$ cat config.mk
export PLATFORM = ihp-sg13g2
export DESIGN_NAME = mips_hazard_ctrl
export DESIGN_NICKNAME = d
export VERILOG_FILES = /design/src/rtl/mips_pipe_pkg.sv /design/src/rtl/mips_fwd_unit.sv /design/src/rtl/mips_hazard_ctrl.sv
export SDC_FILE = /design/constraint.sdc
export NUM_CORES = 1
export LEC_CHECK = 0
export BUFFER_PORTS_ARGS = -buffer_cell sg13g2_buf_2
export CAP_MARGIN = 0
export CORE_MARGIN = 20
export CORE_UTILIZATION = 50
export DETAILED_ROUTE_END_ITERATION = 10
export HOLD_SLACK_MARGIN = 0.12
export PLACE_DENSITY = 0.9
export SLEW_MARGIN = 20
export SYNTH_ARGS = -nofsm -noshare
export SYNTH_HDL_FRONTEND = slang
export SYNTH_SLANG_ARGS = --single-unit
$ cat constraint.sdc
create_clock -name clk -period 1.88 [get_ports clk]
set_clock_uncertainty 0.2 [all_clocks]
set_input_delay 0.376 -clock clk [delete_from_list [all_inputs] [get_ports clk]]
set_output_delay 0.376 -clock clk [all_outputs]
set_load 0.005 [all_outputs]
$ cat src/rtl/mips_pipe_pkg.sv
// Shared types for the MIPS pipeline hazard controller: FSM states, forwarding
// selects and register-address constants.
package mips_pipe_pkg;

    localparam int REG_ADDR_W = 5;
    localparam logic [REG_ADDR_W-1:0] REG_ZERO = '0;

    typedef enum logic [1:0] {
        RUN      = 2'd0,
        FLUSH    = 2'd1,
        MEM_WAIT = 2'd2
    } ctrl_state_e;

    typedef enum logic [1:0] {
        FWD_REG = 2'b00,
        FWD_WB  = 2'b01,
        FWD_MEM = 2'b10
    } fwd_sel_e;

    // MEM wins over WB because it holds the younger result; $zero never forwards.
    function automatic fwd_sel_e fwd_pick(
        input logic [REG_ADDR_W-1:0] src,
        input logic [REG_ADDR_W-1:0] mem_rd,
        input logic [REG_ADDR_W-1:0] wb_rd,
        input logic                  mem_we,
        input logic                  wb_we
    );
        if (mem_we && mem_rd != REG_ZERO && mem_rd == src) return FWD_MEM;
        if (wb_we && wb_rd != REG_ZERO && wb_rd == src)    return FWD_WB;
        return FWD_REG;
    endfunction

endpackage

$ cat src/rtl/mips_fwd_unit.sv
// Combinational EX-stage operand forwarding selects for ALU inputs A (rs) and B (rt).
module mips_fwd_unit
    import mips_pipe_pkg::*;
(
    input  logic [REG_ADDR_W-1:0] ex_rs,
    input  logic [REG_ADDR_W-1:0] ex_rt,
    input  logic [REG_ADDR_W-1:0] mem_rd,
    input  logic [REG_ADDR_W-1:0] wb_rd,
    input  logic                  mem_reg_write,
    input  logic                  wb_reg_write,
    output fwd_sel_e              fwd_a,
    output fwd_sel_e              fwd_b
);

    assign fwd_a = fwd_pick(ex_rs, mem_rd, wb_rd, mem_reg_write, wb_reg_write);
    assign fwd_b = fwd_pick(ex_rt, mem_rd, wb_rd, mem_reg_write, wb_reg_write);

endmodule

$ cat src/rtl/mips_hazard_ctrl.sv
// Stall/flush/freeze sequencer for the 5-stage MIPS pipe. Optional statistics
// counters are built when MIPS_HAZ_STATS_EN is defined.
module mips_hazard_ctrl
    import mips_pipe_pkg::*;
#(
    parameter int FLUSH_CYCLES = 1,
    parameter int MEM_TIMEOUT  = 15,
    parameter int CNT_W        = 16
) (
    input  logic                  clk,
    input  logic                  reset,
    input  logic [REG_ADDR_W-1:0] id_rs,
    input  logic [REG_ADDR_W-1:0] id_rt,
    input  logic [REG_ADDR_W-1:0] ex_rs,
    input  logic [REG_ADDR_W-1:0] ex_rt,
    input  logic [REG_ADDR_W-1:0] ex_rd,
    input  logic                  ex_mem_read,
    input  logic [REG_ADDR_W-1:0] mem_rd,
    input  logic [REG_ADDR_W-1:0] wb_rd,
    input  logic                  mem_reg_write,
    input  logic                  wb_reg_write,
    input  logic                  ex_branch_taken,
    input  logic                  id_jump,
    input  logic                  mem_busy,
    output logic                  pc_write,
    output logic                  ifid_write,
    output logic                  ifid_flush,
    output logic                  idex_bubble,
    output logic                  pipe_stall,
    output logic [1:0]            fwd_a,
    output logic [1:0]            fwd_b,
    output logic [1:0]            ctrl_state,
    output logic                  mem_timeout
`ifdef MIPS_HAZ_STATS_EN
   ,output logic [CNT_W-1:0]      stall_cnt,
    output logic [CNT_W-1:0]      flush_cnt,
    output logic [CNT_W-1:0]      memwait_cnt
`endif
);

    localparam int FCNT_W = 3;
    localparam int WCNT_W = 8;
    localparam logic [WCNT_W-1:0] WCNT_MAX = WCNT_W'(MEM_TIMEOUT);

    ctrl_state_e        state_q, state_d, ret_q, ret_d, eval_st;
    logic [FCNT_W-1:0]  fcnt_q, fcnt_d;
    logic [WCNT_W-1:0]  wcnt_q, wcnt_d;
    logic               mem_timeout_q, mem_timeout_d;
    logic               pc_write_c, ifid_write_c, ifid_flush_c, idex_bubble_c, pipe_stall_c;
    logic               load_use, load_use_stall;
    fwd_sel_e           fwd_a_c, fwd_b_c;

    mips_fwd_unit u_fwd (
        .ex_rs         (ex_rs),
        .ex_rt         (ex_rt),
        .mem_rd        (mem_rd),
        .wb_rd         (wb_rd),
        .mem_reg_write (mem_reg_write),
        .wb_reg_write  (wb_reg_write),
        .fwd_a         (fwd_a_c),
        .fwd_b         (fwd_b_c)
    );

    assign load_use = ex_mem_read && ex_rd != REG_ZERO && (ex_rd == id_rs || ex_rd == id_rt);

    always_comb begin
        pc_write_c     = 1'b1;
        ifid_write_c   = 1'b1;
        ifid_flush_c   = 1'b0;
        idex_bubble_c  = 1'b0;
        pipe_stall_c   = 1'b0;
        load_use_stall = 1'b0;
        state_d        = state_q;
        ret_d          = ret_q;
        fcnt_d         = fcnt_q;
        wcnt_d         = wcnt_q;
        mem_timeout_d  = mem_timeout_q;
        // On the release cycle of MEM_WAIT the pipe behaves as the state it left.
        eval_st        = (state_q == MEM_WAIT) ? ret_q : state_q;

        if (mem_busy) begin
            pc_write_c   = 1'b0;
            ifid_write_c = 1'b0;
            pipe_stall_c = 1'b1;
            // The entry cycle counts, so the flag registers at the end of the
            // MEM_TIMEOUT-th consecutive busy cycle.
            wcnt_d = (wcnt_q == WCNT_MAX) ? wcnt_q : wcnt_q + 1'b1;
            if (wcnt_d == WCNT_MAX) mem_timeout_d = 1'b1;
            if (state_q != MEM_WAIT) begin
                state_d = MEM_WAIT;
                ret_d   = state_q;
            end
        end else begin
            wcnt_d  = '0;
            state_d = eval_st;
            case (eval_st)
                FLUSH: begin
                    ifid_flush_c = 1'b1;
                    if (fcnt_q <= FCNT_W'(1)) begin
                        state_d = RUN;
                        fcnt_d  = '0;
                    end else begin
                        fcnt_d = fcnt_q - 1'b1;
                    end
                end
                default: begin
                    if (ex_branch_taken) begin
                        ifid_flush_c  = 1'b1;
                        idex_bubble_c = 1'b1;
                        if (FLUSH_CYCLES > 1) begin
                            state_d = FLUSH;
                            fcnt_d  = FCNT_W'(FLUSH_CYCLES - 1);
                        end
                    end else if (load_use) begin
                        load_use_stall = 1'b1;
                    end else if (id_jump) begin
                        ifid_flush_c = 1'b1;
                    end
                end
            endcase
        end

        if (load_use_stall) begin
            pc_write_c    = 1'b0;
            ifid_write_c  = 1'b0;
            idex_bubble_c = 1'b1;
        end
    end

    always_ff @(posedge clk or negedge reset) begin
        if (!reset) begin
            state_q       <= RUN;
            ret_q         <= RUN;
            fcnt_q        <= '0;
            wcnt_q        <= '0;
            mem_timeout_q <= 1'b0;
        end else begin
            state_q       <= state_d;
            ret_q         <= ret_d;
            fcnt_q        <= fcnt_d;
            wcnt_q        <= wcnt_d;
            mem_timeout_q <= mem_timeout_d;
        end
    end

    // Reset holds the front end closed and injects NOPs regardless of inputs.
    assign pc_write    = reset & pc_write_c;
    assign ifid_write  = reset & ifid_write_c;
    assign ifid_flush  = ~reset | ifid_flush_c;
    assign idex_bubble = ~reset | idex_bubble_c;
    assign pipe_stall  = reset & pipe_stall_c;
    assign fwd_a       = reset ? fwd_a_c : FWD_REG;
    assign fwd_b       = reset ? fwd_b_c : FWD_REG;
    assign ctrl_state  = state_q;
    assign mem_timeout = mem_timeout_q;

`ifdef MIPS_HAZ_STATS_EN
    logic [CNT_W-1:0] stall_cnt_q, stall_cnt_d;
    logic [CNT_W-1:0] flush_cnt_q, flush_cnt_d;
    logic [CNT_W-1:0] memwait_cnt_q, memwait_cnt_d;

    always_comb begin
        stall_cnt_d   = stall_cnt_q;
        flush_cnt_d   = flush_cnt_q;
        memwait_cnt_d = memwait_cnt_q;
        if (load_use_stall && !(&stall_cnt_q))         stall_cnt_d   = stall_cnt_q + 1'b1;
        if (ifid_flush_c && !(&flush_cnt_q))           flush_cnt_d   = flush_cnt_q + 1'b1;
        if (state_q == MEM_WAIT && !(&memwait_cnt_q))  memwait_cnt_d = memwait_cnt_q + 1'b1;
    end

    always_ff @(posedge clk or negedge reset) begin
        if (!reset) begin
            stall_cnt_q   <= '0;
            flush_cnt_q   <= '0;
            memwait_cnt_q <= '0;
        end else begin
            stall_cnt_q   <= stall_cnt_d;
            flush_cnt_q   <= flush_cnt_d;
            memwait_cnt_q <= memwait_cnt_d;
        end
    end

    assign stall_cnt   = stall_cnt_q;
    assign flush_cnt   = flush_cnt_q;
    assign memwait_cnt = memwait_cnt_q;
`endif

endmodule

== Yosys cells after proc, flatten, opt, wreduce, memory -nomap -nowiden ==
Index checks and enable logic that the tools add are counted.

* Register bits: 16
* Logic and storage cells: 81
* Output and inout port bits: 12

* Eq/ne operators: 12
* Bitwise operators: 6
* Multiplexer cells: 40
* Reduce and logical (&&, ||, !) cells: 15
* Order comparisons: 1
* Add/sub/neg operators: 2

{| class="wikitable"
|+ Operators with widths
! cell !! number
|-
| equality test 5 bit || 6
|-
| 2-to-1 mux 2 bit || 15
|-
| 2-to-1 mux 1 bit || 22
|-
| equality test 8 x 4 -> 1 bit, second input constant || 2
|-
| 2-to-1 mux 8 bit || 2
|-
| nonzero test 5 bit || 3
|-
| adder 8 x 1 -> 8 bit, second input constant || 1
|-
| logical AND 1 bit || 8
|-
| AND reduction 2 bit || 3
|-
| less-or-equal comparator 3 x 1 -> 1 bit, second input constant || 1
|-
| 2-to-1 mux 3 bit || 1
|-
| subtractor 3 x 1 -> 3 bit, second input constant || 1
|-
| AND 1 bit || 2
|-
| equality test 2 x 1 -> 1 bit, second input constant || 1
|-
| equality test 2 bit, second input constant || 1
|-
| inequality test 2 x 1 -> 1 bit, second input constant || 1
|-
| inequality test 2 bit, second input constant || 1
|-
| NOT 1 bit || 2
|-
| bitwise OR 1 bit || 2
|-
| logical OR 1 bit || 1
|}

== Depth between registers and ports, before layout ==
* Depth after elaboration: 9
* Mapped depth: 6

== Cells and area by module ==
A second synthesis with hierarchy kept.

* Cell total of the unflattened synthesis: 139
* Area total of the unflattened synthesis: 2,106.4 µm²

{| class="wikitable"
|+ Modules (own cells, without submodules)
! module !! cells an instance !! times used !! sequential area each (µm²) !! area an instance (µm²)
|-
| mips_hazard_ctrl || 105 || 1 || 783.8 || 1,674.6
|-
| mips_fwd_unit || 34 || 1 || 0.0 || 431.8
|}

== Worst setup path after synthesis ==
Ideal clock, no wire load.

* Kind: input port to output port
* From: input ex_rd[0]
* To: output pc_write
* Stages on the path: 5
* Required time: 1.304 ns
* Data arrival time: 0.988 ns
* Slack: 0.316 ns
* Path through: or4_1 o21ai_1 nor4_1 nor3_1 buf_1

* Word-level cells in the longest chain between the ends: 9
* Elaborated cells between the ends (all ways): 12

{| class="wikitable"
|+ Ends and longest elaborated chain
! element !! RTL line !! text
|-
| start: declaration || mips_hazard_ctrl.sv:16 || <nowiki>input logic [REG_ADDR_W-1:0] ex_rd,</nowiki>
|-
| equality test 5 bit or nonzero test 5 bit (tied branches) || mips_hazard_ctrl.sv:64 || <nowiki>assign load_use = ex_mem_read && ex_rd != REG_ZERO && (ex_rd == id_rs || ex_rd == id_rt);</nowiki>
|-
| logical OR 1 bit or logical AND 1 bit (tied branches) || mips_hazard_ctrl.sv:64 ||
|-
| logical AND 1 bit * || mips_hazard_ctrl.sv:64 ||
|-
| 2-to-1 mux 1 bit * || mips_hazard_ctrl.sv:114 || <nowiki>end else if (load_use) begin</nowiki>
|-
| 2-to-1 mux 1 bit * || mips_hazard_ctrl.sv:107 || <nowiki>if (ex_branch_taken) begin</nowiki>
|-
| 2-to-1 mux 1 bit * || mips_hazard_ctrl.sv:96 || <nowiki>case (eval_st)</nowiki>
|-
| 2-to-1 mux 1 bit * || mips_hazard_ctrl.sv:81 || <nowiki>if (mem_busy) begin</nowiki>
|-
| 2-to-1 mux 1 bit * || n/a ||
|-
| AND 1 bit * || n/a ||
|-
| end: declaration || mips_hazard_ctrl.sv:25 || <nowiki>output logic pc_write,</nowiki>
|}

Mark *: on every way between the ends. The rest lies on a longest branch, timed or not.

== Final worst setup path ==
* From: input mem_rd[2]
* To: output fwd_b[0]

* Word-level cells in the longest chain between the ends: 6
* Elaborated cells between the ends (all ways): 7

{| class="wikitable"
|+ Ends and longest elaborated chain
! element !! RTL line !! text
|-
| start: declaration || mips_hazard_ctrl.sv:18 || <nowiki>input logic [REG_ADDR_W-1:0] mem_rd,</nowiki>
|-
| nonzero test 5 bit || mips_pipe_pkg.sv:28 || <nowiki>if (mem_we && mem_rd != REG_ZERO && mem_rd == src) return FWD_MEM;</nowiki>
|-
| logical AND 1 bit || mips_pipe_pkg.sv:28 ||
|-
| logical AND 1 bit * || mips_pipe_pkg.sv:28 ||
|-
| 2-to-1 mux 1 bit * || mips_pipe_pkg.sv:28 ||
|-
| 2-to-1 mux 2 bit * || mips_pipe_pkg.sv:29 || <nowiki>if (wb_we && wb_rd != REG_ZERO && wb_rd == src) return FWD_WB;</nowiki>
|-
| 2-to-1 mux 2 bit * || mips_hazard_ctrl.sv:153 || <nowiki>assign fwd_b = reset ? fwd_b_c : FWD_REG;</nowiki>
|-
| end: declaration || mips_hazard_ctrl.sv:31 || <nowiki>output logic [1:0] fwd_b,</nowiki>
|}

Marked as above.

==> flow_results.xml <==
<?xml version="1.0" encoding="UTF-8"?>
<metrics>
  <group name="route">
    <metric name="drt-wirelength-per-cell" unit="um">25.98</metric>
    <metric name="drc_errors" unit="">0</metric>
    <metric name="drt_first_pass_iters" unit="">4</metric>
    <metric name="drt-total-wl" unit="um">5325</metric>
    <metric name="vias" unit="">1238</metric>
    <metric name="detail_route.vias_per_cell" unit="">6.039</metric>
    <metric name="detailedRoute.firstIterationViolations" unit="">63</metric>
    <metric name="ant_nets" unit="">0</metric>
  </group>
  <group name="placement">
    <metric name="routabilityCongestion" unit="">0.6186</metric>
    <metric name="numPlacedInstances" unit="">197</metric>
    <metric name="buffer_ports.inserted" unit="">54</metric>
    <metric name="detailedPlacementHpwl" unit="um">4496</metric>
  </group>
  <group name="floorplanning">
    <metric name="floorplan.die_area" unit="um^2">11180</metric>
    <metric name="rows" unit="">16</metric>
    <metric name="initial_core_util" unit="%">54.69</metric>
    <metric name="die_width" unit="um">105.7</metric>
    <metric name="core-area" unit="um^2">3948</metric>
    <metric name="nWellTaps" unit="">0</metric>
    <metric name="die_h" unit="um">105.7</metric>
    <metric name="io_pins" unit="">55</metric>
  </group>
  <group name="global_routing">
    <metric name="grt_first_pass_wirelength" unit="um">8265</metric>
    <metric name="grtUsageTotal" unit="%">6.952</metric>
    <metric name="grt_overflow_total" unit="">0</metric>
    <metric name="grt_max_degree" unit="">9</metric>
    <metric name="number_of_antenna_violations_at_the_first_check_in_global_routing" unit="">0</metric>
    <metric name="grt_pass1_vias" unit="">1271</metric>
  </group>
  <group name="power_and_ir_drop">
    <metric name="worst_ir_drop_vdd" unit="mV">2.510</metric>
    <metric name="power.static_leakage" unit="nW">91.41</metric>
    <metric name="power_per_cell_area" unit="nW/um^2">300.3</metric>
  </group>
  <group name="sta">
    <metric name="rsz0062_at_grt" unit="">false</metric>
    <metric name="final_max_tran_viols" unit="">0</metric>
    <metric name="final-setup-viol-count" unit="">0</metric>
    <metric name="finalHoldWorstSlack" unit="ns">0.1360</metric>
    <metric name="achievable-frequency" unit="MHz">558.1</metric>
    <metric name="final_min_period_over_clock_period" unit="%">95.31</metric>
    <metric name="hold_viol" unit="">0</metric>
    <metric name="worst_pin_slew" unit="ns">0.2640</metric>
    <metric name="period_needed" unit="ns">1.792</metric>
    <metric name="timing.setup.tns" unit="ns">0</metric>
    <metric name="drv_fanout" unit="">0</metric>
    <metric name="maxSlewHeadroom" unit="%">89.47</metric>
  </group>
  <group name="outcome">
    <metric name="outcome" unit="">complete, no violations</metric>
  </group>
  <group name="min_path">
    <metric name="worst_min_delay_path_class" unit="">reg2reg</metric>
  </group>
  <group name="clock_tree">
    <metric name="tritoncts" unit="">done</metric>
    <metric name="cts_made_buffers" unit="">5</metric>
    <metric name="ctsResizeCount" unit="">0</metric>
    <metric name="clock_latency" unit="ns">0.18</metric>
    <metric name="clkSlewWorstSetupHoldPaths" unit="ns">0.05</metric>
    <metric name="clock_sink_count" unit="">16</metric>
    <metric name="post-cts-setup-buffers" unit="">0</metric>
    <metric name="root_buffer_cell" unit="">buf_2</metric>
    <metric name="cts-htree-levels" unit="">2</metric>
    <metric name="cts_buffer_depth" unit="">2</metric>
  </group>
  <group name="worst_setup_path">
    <metric name="critical_path_required" unit="ns">1.30</metric>
    <metric name="critical_path_arrival" unit="ns">1.22</metric>
    <metric name="crit_path_max_fanout" unit="">3</metric>
    <metric name="endpoint_kind" unit="">output port</metric>
    <metric name="worstSetupPathType" unit="">in2out</metric>
    <metric name="startpoint_type" unit="">input pin</metric>
  </group>
  <group name="yosys">
    <metric name="post_synth_instance_area" unit="um^2">2159</metric>
    <metric name="ys_ff_latch" unit="">16</metric>
    <metric name="synthesis.area_per_instance" unit="um^2">15.21</metric>
    <metric name="yosys_warnings" unit="">1</metric>
    <metric name="postSynthNetCount" unit="">185</metric>
    <metric name="synth_cell_types" unit="">27</metric>
    <metric name="ys_seq_area_share" unit="%">36.30</metric>
    <metric name="syn-instance-count" unit="">142</metric>
  </group>
  <group name="run">
    <metric name="max_cap_viol_count" unit="">0</metric>
  </group>
  <group name="finish">
    <metric name="layout_common_cells" unit="">buf_2, xor2_1, dfrbpq_1</metric>
    <metric name="layout-drive-gt1-share" unit="%">30.73</metric>
    <metric name="mostFrequentLayoutCell" unit="">buf_2</metric>
    <metric name="flow.area_growth_from_synthesis" unit="%">27.31</metric>
    <metric name="layout.nets" unit="">250</metric>
    <metric name="antenna_cells" unit="">0</metric>
    <metric name="stdcell_count" unit="">205</metric>
  </group>
</metrics>
==> where the power goes <==
part           switching (mW)  internal (mW)
clock network          0.0725         0.0526
registers              0.0202          0.508
logic                  0.0795         0.0922
total                   0.172          0.653
==> kinds of logic after synthesis <==
logic type | count (synthesis) | share of synthesized area [%]
and+or+nand+nor | 57 | 25.04
xor gates and xnor gates | 35 | 23.53
AOI/OAI and AO/OA | 20 | 9.323
DFF | 16 | 36.30
buffers and inverters | 11 | 3.193
muxes | 3 | 2.605
==> what timing repair did <==
item / 4_1_cts / 5_1_grt
hold buffers: 3 / 0
setup endpoints to repair: 0 / 0
endpoints found under the hold margin: 3 / 0
==> worst paths after layout <==
path | from | to | slack (ns) | cells past startpoint
setup / recovery | mem_rd[2] | fwd_b[0] | 0.09 | 6
hold / removal | ret_q[0] | ret_q[0] | 0.14 | 2
setup reg to reg | ctrl_state[0] | fcnt_q[1] | 0.54 | 5
hold reg to reg | ret_q[0] | ret_q[0] | 0.14 | 2
max in group asynchronous | reset | fcnt_q[1] | 0.75 | 3
min in group asynchronous | reset | wcnt_q[4] | 0.21 | 1
==> cells in the mapped netlist (all sizes together) <==
library cell / n / area share [%]
a21o: 4 / 2.4
a21oi: 7 / 2.9
a22oi: 3 / 1.5
and2: 5 / 2.1
and4: 1 / 0.67
buf: 3 / 1.1
dfrbpq: 16 / 36
inv: 8 / 2.1
mux2: 3 / 2.6
nand2: 4 / 1.3
nand2b: 5 / 2.1
nand3: 7 / 2.9
nand4: 1 / 0.50
nor2: 14 / 4.7
nor2b: 2 / 1.0
nor3: 6 / 2.5
nor4: 7 / 4.0
o21ai: 6 / 2.5
or2: 1 / 0.42
or4: 4 / 2.7
xnor2: 8 / 5.4
xor2: 27 / 18
==> layer usage <==
| layer | share of wire, % | vias to the layer above | global-route usage [%] | wire [um] |
|---|---|---|---|---|
| Metal5 | 0 | - | 0 | 0 |
| Metal3 | 39 | 51 | 9.521 | 2070 |
| Metal2 | 54 | 563 | 19.42 | 2867 |
| Metal4 | 7.3 | 0 | 0.2217 | 388 |
| Metal1 | - | 624 | - | - |
==> critical path, cell delays in order <==
cell	delay, ns
buf_2	0.07
or4_1	0.20
o21ai_1	0.14
nor4_1	0.10
nor4_1	0.19
buf_2	0.13
==> layout make-up <==
class | instances | area, um^2
clock buffer | 5 | 45.36
timing repair buffer | 61 | 567.9
multi-input combinational | 115 | 1306
fill | 198 | 1199
inverter | 8 | 45.36
sequential | 16 | 783.8
==> registers in the layout, summed over array words and instances (netlist names) <==
signal and cells:
ret_q 2, ctrl_state 2, wcnt_q 8, mem_timeout 1, fcnt_q 3
==> through the flow <==
stage,area [um^2],util (%),setup WS [ns],power (mW)
floorplan,2159,-,0.3160,0.6145
global route,2749,69.62,0.004376,0.8582
CTS,2749,69.62,0.09457,0.8248
finish,2749,69.62,0.08809,0.8255
global placement,2654,67.23,0.1807,0.6786
detailed placement,2654,67.23,0.09875,0.6920
Power figures use the tool's default switching activity.
